==> config.mk <==
export PLATFORM = ihp-sg13g2
export DESIGN_NAME = inst_fetch
export DESIGN_NICKNAME = d
export VERILOG_FILES = /design/src/rtl/inst_fetch.sv
export SDC_FILE = /design/constraint.sdc
export NUM_CORES = 1
export LEC_CHECK = 0
export ABC_CLOCK_PERIOD_IN_PS = 2200
export BUFFER_PORTS_ARGS = -buffer_cell sg13g2_buf_2
export CAP_MARGIN = 20
export CORE_MARGIN = 22
export CORE_UTILIZATION = 35
export DETAILED_ROUTE_END_ITERATION = 8
export PLACE_DENSITY = 0.5
export RECOVER_POWER = 25
export SLEW_MARGIN = 20
export SYNTH_ARGS = -nofsm -noshare
export SYNTH_HDL_FRONTEND = slang
export SYNTH_SLANG_ARGS = --single-unit
==> constraint.sdc <==
create_clock -name clock -period 2.2 [get_ports clock]
set_input_delay 0.11 -clock clock [delete_from_list [all_inputs] [get_ports clock]]
set_output_delay 0.11 -clock clock [all_outputs]
set_load 0.02 [all_outputs]
==> src/rtl/inst_fetch.sv <==
// inst_fetch: instruction prefetch buffer between the CPU fetch port and
// instruction memory. A small FIFO of {addr, data} words is kept ahead of
// pc_in. At most one memory read is outstanding. Buffer entry 0 is the head.
//
// Memory handshake: mem_req/mem_addr are raised by this block and held
// stable until the edge where mem_req=1 and mem_ack=1 are both sampled.
// That edge completes the transfer, and mem_rdata is valid only in that
// cycle. mem_ack while mem_req=0 is ignored. A new request may follow in
// the very next cycle.
//
// fsm_state exposes the request FSM: 0=IDLE, 1=BUSY, 2=DROP.
module inst_fetch #(
    parameter int DEPTH = 2
) (
    input  logic        clock,
    input  logic        reset,
    input  logic [31:0] pc_in,
    output logic [31:0] instruction,
    output logic        inst_valid,
    output logic        misalign,
    output logic        mem_req,
    output logic [31:0] mem_addr,
    input  logic        mem_ack,
    input  logic [31:0] mem_rdata,
    output logic [1:0]  fsm_state
);
    localparam int CW = $clog2(DEPTH + 1);
    localparam logic [CW-1:0] FULL = CW'(DEPTH);
    localparam logic [31:0] NOP_WORD = 32'h00000013;

    localparam logic [1:0] ST_IDLE = 2'd0;
    localparam logic [1:0] ST_BUSY = 2'd1;
    localparam logic [1:0] ST_DROP = 2'd2;

    logic [1:0]    state, state_nxt;
    logic [31:0]   req_addr, req_addr_nxt;
    logic [CW-1:0] cnt, cnt_pop, cnt_nxt, pop, hit_idx;
    logic [31:0]   buf_addr [DEPTH];
    logic [31:0]   buf_data [DEPTH];
    logic [31:0]   nxt_addr [DEPTH];
    logic [31:0]   nxt_data [DEPTH];
    logic          hit, busy_match, bypass, redirect, flush, fill, complete;
    logic [31:0]   hit_data, last_addr;

    assign misalign   = |pc_in[1:0];
    assign complete   = (state != ST_IDLE) && mem_ack;
    assign busy_match = (state == ST_BUSY) && (req_addr == pc_in);
    // The returning word for pc_in is handed straight to the CPU.
    assign bypass     = !misalign && !hit && busy_match && mem_ack;
    // Nothing buffered or in flight serves pc_in: the stream is abandoned.
    assign redirect   = !misalign && !hit && !busy_match;
    assign flush      = misalign || redirect;
    assign fill       = (state == ST_BUSY) && mem_ack && !flush;
    // A bypass behaves like a hit on the word being filled, so every older
    // entry is stale and popped.
    assign pop        = hit ? hit_idx : (bypass ? cnt : '0);
    assign cnt_pop    = cnt - pop;
    assign cnt_nxt    = flush ? '0 : (cnt_pop + {{(CW-1){1'b0}}, fill});

    assign inst_valid  = hit || bypass;
    assign instruction = hit ? hit_data : (bypass ? mem_rdata : NOP_WORD);
    assign mem_req     = (state != ST_IDLE);
    assign mem_addr    = req_addr;
    assign fsm_state   = state;

    // Lookup of pc_in in the valid entries (lowest index wins) and the tail address.
    always_comb begin
        hit       = 1'b0;
        hit_idx   = '0;
        hit_data  = NOP_WORD;
        last_addr = buf_addr[0];
        for (int i = DEPTH - 1; i >= 0; i--) begin
            if (CW'(i) < cnt && buf_addr[i] == pc_in && !misalign) begin
                hit      = 1'b1;
                hit_idx  = CW'(i);
                hit_data = buf_data[i];
            end
            if (CW'(i + 1) == cnt) begin
                last_addr = buf_addr[i];
            end
        end
    end

    // Next buffer contents: shift out popped entries, then append the fill word.
    always_comb begin
        for (int i = 0; i < DEPTH; i++) begin
            nxt_addr[i] = buf_addr[i];
            nxt_data[i] = buf_data[i];
            for (int j = 0; j < DEPTH; j++) begin
                if (j == i + int'(pop)) begin
                    nxt_addr[i] = buf_addr[j];
                    nxt_data[i] = buf_data[j];
                end
            end
            if (fill && CW'(i) == cnt_pop) begin
                nxt_addr[i] = req_addr;
                nxt_data[i] = mem_rdata;
            end
        end
    end

    // Request FSM: redirect, drop and sequential prefetch decisions.
    always_comb begin
        state_nxt    = state;
        req_addr_nxt = req_addr;
        if (misalign) begin
            // No new fetch; an in-flight read finishes and is thrown away.
            if (complete) begin
                state_nxt = ST_IDLE;
            end
        end else if (redirect) begin
            if (state == ST_IDLE || complete) begin
                state_nxt    = ST_BUSY;
                req_addr_nxt = pc_in;
            end else begin
                state_nxt = ST_DROP;
            end
        end else if (state == ST_IDLE) begin
            // Hit while idle: top up the buffer behind the last entry.
            if (cnt_pop < FULL) begin
                state_nxt    = ST_BUSY;
                req_addr_nxt = last_addr + 32'd4;
            end
        end else if (complete) begin
            // BUSY completion that is kept: chain the next sequential word.
            if (cnt_nxt < FULL) begin
                state_nxt    = ST_BUSY;
                req_addr_nxt = req_addr + 32'd4;
            end else begin
                state_nxt = ST_IDLE;
            end
        end
    end

    // FSM and request address registers.
    always_ff @(posedge clock or negedge reset) begin
        if (!reset) begin
            state    <= ST_IDLE;
            req_addr <= '0;
        end else begin
            state    <= state_nxt;
            req_addr <= req_addr_nxt;
        end
    end

    // Buffer storage and occupancy count.
    always_ff @(posedge clock or negedge reset) begin
        if (!reset) begin
            cnt <= '0;
            for (int i = 0; i < DEPTH; i++) begin
                buf_addr[i] <= '0;
                buf_data[i] <= '0;
            end
        end else begin
            cnt <= cnt_nxt;
            for (int i = 0; i < DEPTH; i++) begin
                buf_addr[i] <= nxt_addr[i];
                buf_data[i] <= nxt_data[i];
            end
        end
    end

endmodule

# Word level (Yosys, flattened, before mapping)
# Index checks and enable logic that the tools add are counted.
totals:
  out_inout_bits: 69
  inputBits: 67
  register_bits: 164
classes:
  n_addsub: 5
  n_reduce_logical: 33
  n_eq_ne: 14
  n_lt_le_gt_ge: 4
  n_bitwise: 1
  n_mux: 37
ops:
  columns: ["op", "count"]
  rows:
  - ["2-to-1 mux 32 bit", 22]
  - ["== test 32 bit", 3]
  - ["adder 32 x 3 -> 32 bit, second input constant", 2]
  - ["logical NOT 32 bit", 1]
  - ["2-to-1 mux 2 bit", 10]
  - ["logical AND 1 bit", 14]
  - ["!= test 2 x 1 -> 1 bit, second input constant", 3]
  - ["nonzero test 2 bit", 3]
  - ["nonzero test 3 bit", 2]
  - ["2-to-1 mux 1 bit", 5]
  - ["AND reduction 5 bit", 1]
  - ["== test 1 x 2 -> 1 bit, first input constant", 2]
  - ["== test 2 bit, first input constant", 2]
  - ["logical NOT 1 bit", 4]
  - ["logical NOT 2 bit", 2]
  - ["less-than comparator 1 x 2 -> 1 bit, first input constant", 2]
  - ["less-than comparator 2 bit, second input constant", 2]
  - ["!= test 4 x 3 -> 1 bit, second input constant", 1]
  - ["adder 1 x 2 -> 3 bit, first input constant", 1]
  - ["== test 1 x 3 -> 1 bit, first input constant", 1]
  - ["logical OR 1 bit", 3]
  - ["!= test 3 x 2 -> 1 bit, second input constant", 1]
  - ["AND reduction 3 bit", 1]
  - ["adder 2 x 1 -> 2 bit", 1]
  - ["5 further kinds", 5]

# Longest topological paths before layout
# Gate-level depths: netlist of run 1.
depth:
  word_depth: 20
  depth_mapped: 14

# Least setup slack after synthesis of run 1
# OpenSTA, ideal clock, no wires.
synth_timing:
  path_type: "register to register"
  from: "register req_addr[10] (netlist: mem_addr[10])"
  to: "register req_addr[9] (netlist: mem_addr[9])"
  stages_incl_launch_ff: 14
  path_slack_ns: 0.236
  path_buffers: 4
  arrival_ns: 1.841
  setup_ns: 0.122
  path_cell_list: "dfrbpq_1 > buf_4 > xnor2_1 > nand4_1 > nor4_1 > nand4_1 > buf_2 > o21ai_1 > and3_2 > o21ai_1 > a221oi_1 > buf_8 > buf_16 > mux2_1"
synth_via:
  elab_chain_cells: 12
  elab_cells_between_ends: 22
  classes_between: "add/sub: 2; order compare: 2; eq/ne: 3; mux: 4; reduce/logical: 11"
synth_rtl:
  columns: ["item", "line_no", "text"]
  rows:
  - ["start, declared", "36", "logic [31:0] req_addr, req_addr_nxt;"]
  - ["start signal, assigned", "142", "req_addr <= req_addr_nxt;"]
  - ["== test 32 bit (*)", "47", "assign busy_match = (state == ST_BUSY) && (req_addr == pc_in);"]
  - ["logical AND 1 bit (*)", "47", null]
  - ["logical AND 1 bit / logical NOT 1 bit (equally long branches)", "49, 51", null]
  - ["logical AND 1 bit (on tied branches)", "49, 51", null]
  - ["2-to-1 mux 2 bit / logical OR 1 bit (equally long branches)", "56, 52", null]
  - ["2-to-1 mux 2 bit / logical NOT 1 bit (equally long branches)", "56, 53", null]
  - ["subtractor 2 bit / logical AND 1 bit (equally long branches)", "57, 53", null]
  - ["adder 2 x 1 -> 2 bit", "58", "assign cnt_nxt = flush ? '0 : (cnt_pop + {{(CW-1){1'b0}}, fill});"]
  - ["2-to-1 mux 2 bit", "58", null]
  - ["less-than comparator 2 bit", "126", "if (cnt_nxt < FULL) begin"]
  - ["nonzero test 3 bit (no source line)", null, null]
  - ["AND reduction 5 bit (no source line)", null, null]
# Mark *: on every way between the ends. The rest lies on a longest branch, timed or not.
# A chain may end at the register's enable or synchronous reset.

# Worst setup path after layout of run 1
layout_timing:
  from: "register buf_addr[60] (netlist bit)"
  to: "register req_addr[5] (netlist: mem_addr[5])"
layout_via:
  elab_chain_cells: 16
  elab_cells_between_ends: 26
  classes_between: "add/sub: 2; order compare: 2; eq/ne: 3; mux: 6; reduce/logical: 13"
layout_rtl:
  columns: ["item", "line_no", "text"]
  rows:
  - ["start, declared", "38", "logic [31:0] buf_addr [DEPTH];"]
  - ["start signal, assigned by index", "157", "buf_addr[i] <= nxt_addr[i];"]
  - ["== test 32 bit (*)", "73", "if (CW'(i) < cnt && buf_addr[i] == pc_in && !misalign) begin"]
  - ["logical AND 1 bit (*) (2 in series)", "73", null]
  - ["2-to-1 mux 1 bit", "73", null]
  - ["logical NOT 1 bit", "49, 51", null]
  - ["logical AND 1 bit", "49, 51", null]
  - ["logical AND 1 bit (2 in series)", "49", "assign bypass = !misalign && !hit && busy_match && mem_ack;"]
  - ["2-to-1 mux 2 bit (2 in series)", "56", "assign pop = hit ? hit_idx : (bypass ? cnt : '0);"]
  - ["subtractor 2 bit", "57", "assign cnt_pop = cnt - pop;"]
  - ["adder 2 x 1 -> 2 bit", "58", null]
  - ["2-to-1 mux 2 bit", "58", null]
  - ["less-than comparator 2 bit", "126", null]
  - ["nonzero test 3 bit (no source line)", null, null]
  - ["AND reduction 5 bit (no source line)", null, null]
# Marked as above.

==> metrics, run 1 <==
Final HPWL DP=42800 microns; clock latency at the later pin of the worst-skew pair=370 ps; post-DR wirelength/cell=32.8 microns; post-route minimum period=2300 ps; Req. time, crit path=2450 ps; unrepaired setup endpoints after global routing=true; RePlAce Congestion=0.522; CP Max Fanout=6; Seq/Total Area, Yosys=0.404; top cell types by occurrence after synthesis=dfrbpq_1, a21oi_1, mux2_1, nand2_1, o21ai_1; largest area contributor in the netlist=dfrbpq_1; Max Cap Violations=0; Final Hold Viols=0; vias per cell=6.14; share of cells above drive strength 1=0.203; Worst Max-Slew Pin Slew=322 ps; CP endpoint kind=flop; worst path arrival time=2550 ps; Inserted Clock Buffers=49; core footprint=55800 sq um; CP startpoint kind=flop; crit share post-route=1.05; total chip power=8.97 mW; Pre-antenna DRT Iters=5; #FFs+latches synth=164; Clock Tree Buf Depth=3; max-fanout violation count=1; PortBufs=135; Synth area leaders=dfrbpq_1, mux2_1, a21oi_1; DRT iter0 DRCs=590; pin count of the biggest net entering global routing=17; # IOs=136; HP Class=in -> reg; FP Rows=62; Yosys cell types=34; Fmax=0.435 GHz; max-slew headroom at the worst pin=0.872; Clock Root Buffer=buf_8; share of the synthesized area in the top cell type=0.404; syn avg cell area=15.9 sq um; Routed WL=54600 microns; kind of critical path=reg -> reg; syn nets=1317; final setup margin=-100 ps; Pwr Density=340 nW/um^2; Initial Utilization=0.356; post-route antenna net violation count=0; first-pass GRT wire length=80100 microns; P&R area growth vs syn=32.8%; Worst Skew=7.80 ps; ant diodes=0; mapped cell area=19900 sq um; clock sink total=164; grt ovf=0; chip height=282 microns; Die ar.=79700 sq um; Final Setup Violations=62; Total GRT Usage=0.0879; layout net count=1729; DP Worst Slack=-237 ps; status=finished, violations left; area post-placement=22500 sq um; H-tree depth=5; Residual DRC=0; Max stage delay on crit path=250 ps; Slew Limit Fails=0; initial antenna violation count=0; Lkg Pwr=2030 nW; Post-Layout Inst Area=26400 sq um; vias post-DR=10200; crit-path cells=xnor2_1 > nand4_1 > nor4_2 > nand3_1 > buf_4 > buf_1 > o21ai_1 > and3_2 > o21ai_1 > a221oi_1 > buf_4 > buf_16 > mux2_1; synth warn=1; failing checks=max-fanout violations, negative setup slack; Critical-path top delay cell=nand4_1; Clk pin slew, worst setup/hold paths=30 ps; Crit path max-delay family=simple AND/OR/NAND/NOR gates; most frequent cell after synthesis=dfrbpq_1; vias in the first global route=10600; Die Width=282 microns; crit path buf inv count=4; CTS tree=done; hold_ws=62.5 ps; ys flop type=dfrbpq_1; Worst VDD drop=4.05 mV; Synth Instances=1250; Tapcells=0
==> worst paths after layout <==
check,from,to,slack [ps],cells past startpoint
setup / recovery,buf_addr[60]$_DFFE_PN0P_,mem_addr[5]$_DFFE_PN0P_,-100,13
hold / removal,pc_in[3],mem_addr[3]$_DFFE_PN0P_,60,4
setup reg to reg,buf_addr[60]$_DFFE_PN0P_,mem_addr[5]$_DFFE_PN0P_,-100,13
hold reg to reg,buf_addr[32]$_DFFE_PN0P_,buf_addr[32]$_DFFE_PN0P_,270,1
max in group asynchronous,reset,mem_addr[19]$_DFFE_PN0P_,1260,4
min in group asynchronous,reset,buf_addr[11]$_DFFE_PN0P_,310,2
==> placed cells by master (no fill, tap or decap), types with 5 or more instances in the layout <==
cell	instances
buf_1	191
buf_2	147
nand2b_1	45
inv_1	18
dfrbpq_1	161
a22oi_1	5
nand3_1	57
a21o_1	31
nand4_1	29
dlygate4sd3_1	33
a221oi_1	5
nor2b_1	10
a21oi_1	149
mux2_1	128
nor4_1	10
buf_4	16
buf_16	39
xor2_1	56
nor2_1	66
buf_8	104
xnor2_1	64
and2_1	53
o21ai_1	87
nand2_1	115
nor4_2	8
==> worst min-delay path, stage by stage <==
cell and delay [ps]:
buf_2 90, nor2_1 50, a21oi_1 40, mux2_1 90
==> per-layer routing <==
| metal | track usage | vias up | routed length, microns |
|---|---|---|---|
| Metal5 | 0 | - | 17 |
| Metal4 | 0.00118 | 2 | 1460 |
| Metal3 | 0.143 | 224 | 24500 |
| Metal2 | 0.215 | 4742 | 28600 |
| Metal1 | - | 5243 | - |
==> registers in the layout (all words and copies together), names as in the netlist <==
register and cells:
buf_addr 64, buf_data 64, mem_addr 32, cnt 2
fsm_state 2
==> cells by family after synthesis <==
family | Yosys count | share of synthesized area
and+or+nand+nor | 417 | 0.182
AOI/OAI and AO/OA | 282 | 0.137
DFF | 164 | 0.404
buffers and inverters | 136 | 0.0705
muxes | 131 | 0.120
xor gates and xnor gates | 120 | 0.0876
==> layout make-up <==
class	instances	area [sq um]
timing repair buffer	481	6210
fill	3324	29400
clock inverter	4	21.8
clock buffer	49	1500
inverter	16	94.3
sequential	164	8040
multi-input combinational	950	10500
==> metrics by stage <==
| step | utilization | cells | setup TNS, ps |
|---|---|---|---|
| finish | 0.473 | 1664 | -4210 |
| CTS | 0.458 | 1646 | -8120 |
| floorplan | - | 1250 | 0 |
| global placement | 0.404 | 1545 | -21420 |
| global route | 0.473 | 1664 | -19830 |
| detailed placement | 0.404 | 1545 | -15070 |
==> timing repair <==
item	4_1_cts	5_1_grt
setup buffers	18	19
endpoints found under the setup margin	171	185
cloned	0	0
resized for setup	103	77
hold buffers	33	0
pin swaps	56	63
endpoints found under the hold margin	65	0
==> power breakdown <==
part / total [mW] / switching (mW) / internal, mW
Combinational: 1.40 / 0.818 / 0.583
Sequential: 4.35 / 0.0762 / 4.27
Clock: 3.22 / 1.06 / 2.16
Total: 8.97 / 1.95 / 7.01
No activity file was read; power rests on OpenSTA's default activity.
==> run 2: changes to the inputs <==
--- a/config.mk
+++ b/config.mk
@@ -8,10 +8,12 @@
 export ABC_CLOCK_PERIOD_IN_PS = 2200
 export BUFFER_PORTS_ARGS = -buffer_cell sg13g2_buf_2
 export CAP_MARGIN = 20
+export CELL_PAD_IN_SITES_DETAIL_PLACEMENT = 1
+export CELL_PAD_IN_SITES_GLOBAL_PLACEMENT = 1
 export CORE_MARGIN = 22
 export CORE_UTILIZATION = 35
 export DETAILED_ROUTE_END_ITERATION = 8
-export PLACE_DENSITY = 0.5
+export PLACE_DENSITY = 0.6
 export RECOVER_POWER = 25
 export SLEW_MARGIN = 20
 export SYNTH_ARGS = -nofsm -noshare
==> run 2 against run 1 <==
The flow still finishes with violations (max-fanout violations, negative setup slack). Combinational power is 3% lower. Via count grew 0.79%. Critical path depth grew 2. Final area decreased by 1.8%. Flip-flop and latch count is the same. Sequential share of layout area up 0.56 points. Final cell count is 0.96% lower. Global-route usage increased by 0.52 points. Sequential power barely moved. Largest cell class unchanged.
==> metrics, run 2 (synthesis results as in run 1) <==
CP endpoint kind=flop; multi-input logic area=10500 sq um (-0.12%); pin count of the biggest net entering global routing=17 (unchanged); hold_ws=60.8 ps (-1.65 ps); grt ovf=0 (unchanged); crit path buf inv count=6 (+2); CP startpoint kind=flop; Die Width=282 microns (unchanged); layout net count=1713 (-0.93%); first-pass GRT wire length=84800 microns (+5.9%); H-tree depth=5 (unchanged); hold wc startpoint=mem_ack; Clock Tree Buf Depth=3 (unchanged); DRT iter0 DRCs=471 (-20%); HP Class=in -> reg; Slew Limit Fails=0 (unchanged); r2r endpoint=mem_addr[16]$_DFFE_PN0P_; chip height=282 microns (unchanged); crit share post-route=1.09 (+0.0408); non-filler cells, final=1648 (-0.96%); kind of critical path=reg -> reg; hold depth=4 (unchanged); post-route antenna net violation count=0 (unchanged); core footprint=55800 sq um (unchanged); final setup margin=-190 ps (-89.9 ps); Metal3 WL post-DR=25900 microns (+6.0%); total chip power=8.98 mW (+0.16%); worst r2r src=mem_addr[14]$_DFFE_PN0P_; most common cell after layout, fill and taps aside=buf_1; Final Hold Viols=0 (unchanged); P&R area growth vs syn=30.4%; post-route minimum period=2390 ps (+89.9 ps); Worst Skew=8.26 ps (+0.461 ps); Pre-antenna DRT Iters=5 (unchanged); final core occ=0.465 (-0.00842); initial antenna violation count=0 (unchanged); wire length on Metal2=31000 microns (+8.4%); ant diodes=0 (unchanged); worst hold endpoint=cnt[0]$_DFF_PN0_; Critical-path top delay cell=nand4_1; Clk pin slew, worst setup/hold paths=30 ps (about the same); Worst Max-Slew Pin Slew=300 ps (-21.6 ps); Req. time, crit path=2450 ps (about the same); # IOs=136 (unchanged); vias per cell=6.25 (+1.8%); Inserted Clock Buffers=49 (unchanged); RePlAce Congestion=0.522 (about the same); max-slew headroom at the worst pin=0.880 (+0.00862); failing checks=max-fanout violations, negative setup slack; most frequent cells in the layout=buf_1, dfrbpq_1, a21oi_1, buf_2, mux2_1; Fillers=3789 (+14%); post-DR wirelength/cell=35.1 microns (+7.0%); FF+latch area=8040 sq um (about the same); vias post-DR=10300 (+0.79%); FP Rows=62 (unchanged); Tapcells=0 (unchanged); Total GRT Usage=0.0931 (+0.00524); Metal4 wire len=870 microns (-41%); Reg2Reg Depth=15 (+2); CP Max Fanout=4 (-2); PortBufs=135 (unchanged); placed insts=1540 (-0.32%); crit-path cells=xnor2_1 > nand4_1 > nor4_2 > nand4_1 > buf_4 > buf_8 > buf_1 > buf_8 > and2_2 > o21ai_1 > o21ai_1 > a221oi_1 > buf_4 > buf_1 > mux2_1; Residual DRC=0 (unchanged); max-fanout violation count=1 (unchanged); worst path arrival time=2640 ps (+90 ps); Pwr Density=346 nW/um^2 (+2.0%); clock sink total=164 (unchanged); clock latency at the later pin of the worst-skew pair=380 ps (about the same); Routed WL=57800 microns (+6.0%); Initial Utilization=0.356 (unchanged); Fmax=0.418 GHz (-3.8%); share of cells above drive strength 1=0.198 (-0.00471); CTS tree=done; Die ar.=79700 sq um (unchanged); reg2reg setup slack=-190 ps (-90 ps); Worst VDD drop=5.01 mV (+24%); Max Cap Violations=0 (unchanged); vias in the first global route=11000 (+4.1%); status=finished, violations left; Crit path max-delay family=simple AND/OR/NAND/NOR gates; DP Worst Slack=-78.4 ps (+158 ps); Max stage delay on crit path=270 ps (+20 ps); Final HPWL DP=45000 microns (+5.2%); Final Setup Violations=127 (+100%); Clock Root Buffer=buf_8; Lkg Pwr=1920 nW (-5.7%); unrepaired setup endpoints after global routing=true
## run 2: worst reg2reg max path: cells and delay by family, from the launching register on
kind            cells  stage delay [ps]
simple gates        4              680
flops               1              180
buf+inv             6              670
compound gates      3              430
mux                 1              160
xor+xnor            1              150
## run 2: layer usage
layer / part of all wire / vias to the layer above / track usage
Metal3: 0.45 / 150 / 0.151
Metal1: - / 5226 / -
Metal4: 0.015 / 0 / 0
Metal5: 0 / - / 0
Metal2: 0.54 / 4916 / 0.229
## run 2: area by class of cell
type                            instances  area share
Clock inverter                          4    0.000839
Timing Repair Buffer                  465       0.222
Clock buffer                           49      0.0580
Sequential cell                       164       0.310
Inverter                               16     0.00350
Multi-Input combinational cell        950       0.406
## run 2: where the power goes
group	internal [mW]	total, mW	switching [mW]
Clock	2.16	3.25	1.09
Sequential	4.27	4.37	0.0974
Combinational	0.564	1.36	0.796
Total	7.00	8.98	1.98
## run 2: through the flow
stage,TNS [ps],cell area (sq um)
2_1_floorplan,0,19900
3_3_place_gp,-558,22500
3_5_place_dp,-3030,22500
4_1_cts,-7470,25400
5_1_grt,-33400,25900
6_report,-13710,25900
## run 2: how the worst max path moves through the flow
stage,startpoint,end,depth (start not counted)
6_report,mem_addr[14]$_DFFE_PN0P_,mem_addr[16]$_DFFE_PN0P_,15
5_1_grt,mem_addr[1]$_DFFE_PN0P_,instruction[18],15
4_1_cts,mem_addr[3]$_DFFE_PN0P_,instruction[18],15
3_5_place_dp,pc_in[14],instruction[11],16
3_3_place_gp,pc_in[3],mem_addr[18]$_DFFE_PN0P_,15
2_1_floorplan,mem_addr[10]$_DFFE_PN0P_,mem_addr[9]$_DFFE_PN0P_,13
## run 2: timing repair
item	4_1_cts	5_1_grt
hold endpoints to repair	66	0
pin swaps	55	31
setup endpoints to repair	97	182
setup buffers	17	8
gates resized for setup	81	47
hold buffers	34	0
==> run 3: changes to the inputs <==
--- a/config.mk
+++ b/config.mk
@@ -15,6 +15,7 @@
 export DETAILED_ROUTE_END_ITERATION = 8
 export PLACE_DENSITY = 0.6
 export RECOVER_POWER = 25
+export SKIP_LAST_GASP = 1
 export SLEW_MARGIN = 20
 export SYNTH_ARGS = -nofsm -noshare
 export SYNTH_HDL_FRONTEND = slang
==> run 3 against run 2 <==
The run still ends with max-fanout violations, negative setup slack unresolved. Clock power is essentially flat. Non-clock buffer count is the same. Combinational power barely moved. Flip-flop and latch count unchanged. Die area did not move. Final area is essentially flat. Hold slack got worse by 0.66 ps. Register-to-register slack is essentially flat. Setup slack better by 11 ps. Sequential power about the same. Maximum frequency is 0.46% higher. Critical path type unchanged. Largest cell class unchanged. Largest power group unchanged.
==> metrics, run 3 (synthesis results as in run 1) <==
Worst Max-Slew Pin Slew=302 ps (+1.11 ps); CP Max Fanout=4 (unchanged); crit path buf inv count=6 (unchanged); max-slew headroom at the worst pin=0.880 (about the same); GR Util Metal4=0 (unchanged); # IOs=136 (unchanged); pin count of the biggest net entering global routing=17 (unchanged); Clock Tree Buf Depth=3 (unchanged); status=finished, violations left; Residual DRC=0 (unchanged); setup_tns=-12670 ps (+1040 ps); Metal2 Use GR=0.229 (unchanged); Slew Limit Fails=0 (unchanged); unrepaired setup endpoints after global routing=true; P&R area growth vs syn=30.3% (about the same); max-fanout violation count=1 (unchanged); Clock Root Buffer=buf_8; Worst VDD drop=5.01 mV (about the same); Total GRT Usage=0.0931 (unchanged); Tapcells=0 (unchanged); DRT iter0 DRCs=479 (+1.7%); CTS tree=done; post-route minimum period=2380 ps (-10.8 ps); Routed WL=57800 microns (about the same); crit-path cells=xnor2_1 > nand4_1 > nor4_2 > nand4_1 > buf_4 > buf_8 > buf_1 > buf_8 > and2_2 > o21ai_1 > o21ai_1 > a221oi_1 > buf_4 > buf_1 > mux2_1; GRT Max-Usage Layer=Metal2; share of cells above drive strength 1=0.197 (-0.000607); final setup margin=-179 ps (+10.8 ps); vias in the first global route=11000 (unchanged); H-tree depth=5 (unchanged); RePlAce Congestion=0.522 (unchanged); FP Rows=62 (unchanged); most common cell after layout, fill and taps aside=buf_1; Pre-antenna DRT Iters=5 (unchanged); initial antenna violation count=0 (unchanged); worst path arrival time=2630 ps (about the same); Max stage delay on crit path=260 ps (about the same); Die ar.=79700 sq um (unchanged); vias post-DR=10300 (+0.48%); Clk pin slew, worst setup/hold paths=30 ps (about the same); final core occ=0.465 (about the same); Post-Layout Inst Area=25900 sq um (about the same); Crit path max-delay family=simple AND/OR/NAND/NOR gates; Max Cap Violations=0 (unchanged); first-pass GRT wire length=84800 microns (unchanged); Fmax=0.420 GHz (+0.46%); Pwr Density=346 nW/um^2 (about the same); vias per cell=6.27 (+0.48%); Lkg Pwr=1920 nW (about the same); grt ovf=0 (unchanged); clock latency at the later pin of the worst-skew pair=380 ps (about the same); layout net count=1713 (unchanged); chip height=282 microns (unchanged); Final Setup Violations=127 (unchanged); CP startpoint kind=flop; most frequent cells in the layout=buf_1, dfrbpq_1, a21oi_1, buf_2, mux2_1; Worst Skew=7.47 ps (-0.793 ps); Metal3 Track Usage GR=0.151 (unchanged); PortBufs=135 (unchanged); crit share post-route=1.08 (-0.00492); failing checks=max-fanout violations, negative setup slack; core footprint=55800 sq um (unchanged); Final Hold Viols=0 (unchanged); post-DR wirelength/cell=35.1 microns (about the same); HP Class=in -> reg; Critical-path top delay cell=nand4_1; Initial Utilization=0.356 (unchanged); ant diodes=0 (unchanged); Inserted Clock Buffers=49 (unchanged); post-route antenna net violation count=0 (unchanged); Die Width=282 microns (unchanged); Final HPWL DP=45000 microns (unchanged); clock sink total=164 (unchanged); Req. time, crit path=2450 ps (about the same); kind of critical path=reg -> reg; area post-placement=22500 sq um (unchanged); CP endpoint kind=flop
[run 3: cell count changes in the layout (fill, tap and decap cells not counted)]
cell and change:
buf_2 +1, buf_4 -1, buf_8 -1, buf_1 +1
[run 3: per-layer routing]
metal,share of wire,vias to the layer above,routed length (microns)
Metal1,-,5224,-
Metal5,0.0011,-,63
Metal2,0.54,4944,30900
Metal3,0.45,168,25900
Metal4,0.016,5,940
[run 3: what timing repair did]
action                                 in CTS  in global routing
setup endpoints to repair                  97                182
setup buffers                              17                  8
hold buffers                               34                  0
pin swaps                                  55                 29
endpoints found under the hold margin      66                  0
resized for setup                          81                 44
[run 3: worst paths after layout]
check | startpoint | end | slack, ps | depth (start not counted)
max in group asynchronous | reset | buf_addr[13]$_DFFE_PN0P_ | 810 | 6
worst max-delay path | mem_addr[4]$_DFFE_PN0P_ | mem_addr[16]$_DFFE_PN0P_ | -180 | 15
min in group asynchronous | reset | buf_data[9]$_DFFE_PN0P_ | 410 | 2
worst min register to register | buf_addr[33]$_DFFE_PN0P_ | buf_addr[33]$_DFFE_PN0P_ | 280 | 1
worst min-delay path | mem_ack | cnt[0]$_DFF_PN0_ | 60 | 4
worst max register to register | mem_addr[4]$_DFFE_PN0P_ | mem_addr[16]$_DFFE_PN0P_ | -180 | 15
[run 3: layout make-up]
class                   instances  area, sq um
fillers                      3791        29900
multi-input cells             950        10500
flip-flops and latches        164         8040
repair buffers                465         5730
clock buffers                  49         1500
inverters                      16         90.7
clock inverters                 4         21.8
[run 3: worst reg2reg max path, delay by kind of cell (launching register included)]
kind | cells | stage delay (ps)
DFF | 1 | 190
buffers and inverters | 6 | 660
AOI/OAI and AO/OA | 3 | 420
xor gates and xnor gates | 1 | 150
muxes | 1 | 160
and+or+nand+nor | 4 | 670
[run 3: power breakdown]
group,total (mW),internal [mW],switching [mW]
logic,1.36,0.564,0.796
registers,4.37,4.27,0.0979
clock network,3.25,2.16,1.09
total,8.98,7.00,1.98
[run 3: metrics by stage]
step	setup WS, ps	hold WS, ps	instances	power [mW]
final	-179	60.1	1648	8.98
after global routing	-357	35.1	1648	9.28
after CTS	-172	34.5	1642	9.02
after detailed placement	-78.4	271	1540	5.72
after global placement	-37.0	267	1540	5.72
after floorplan	236	163	1250	5.13
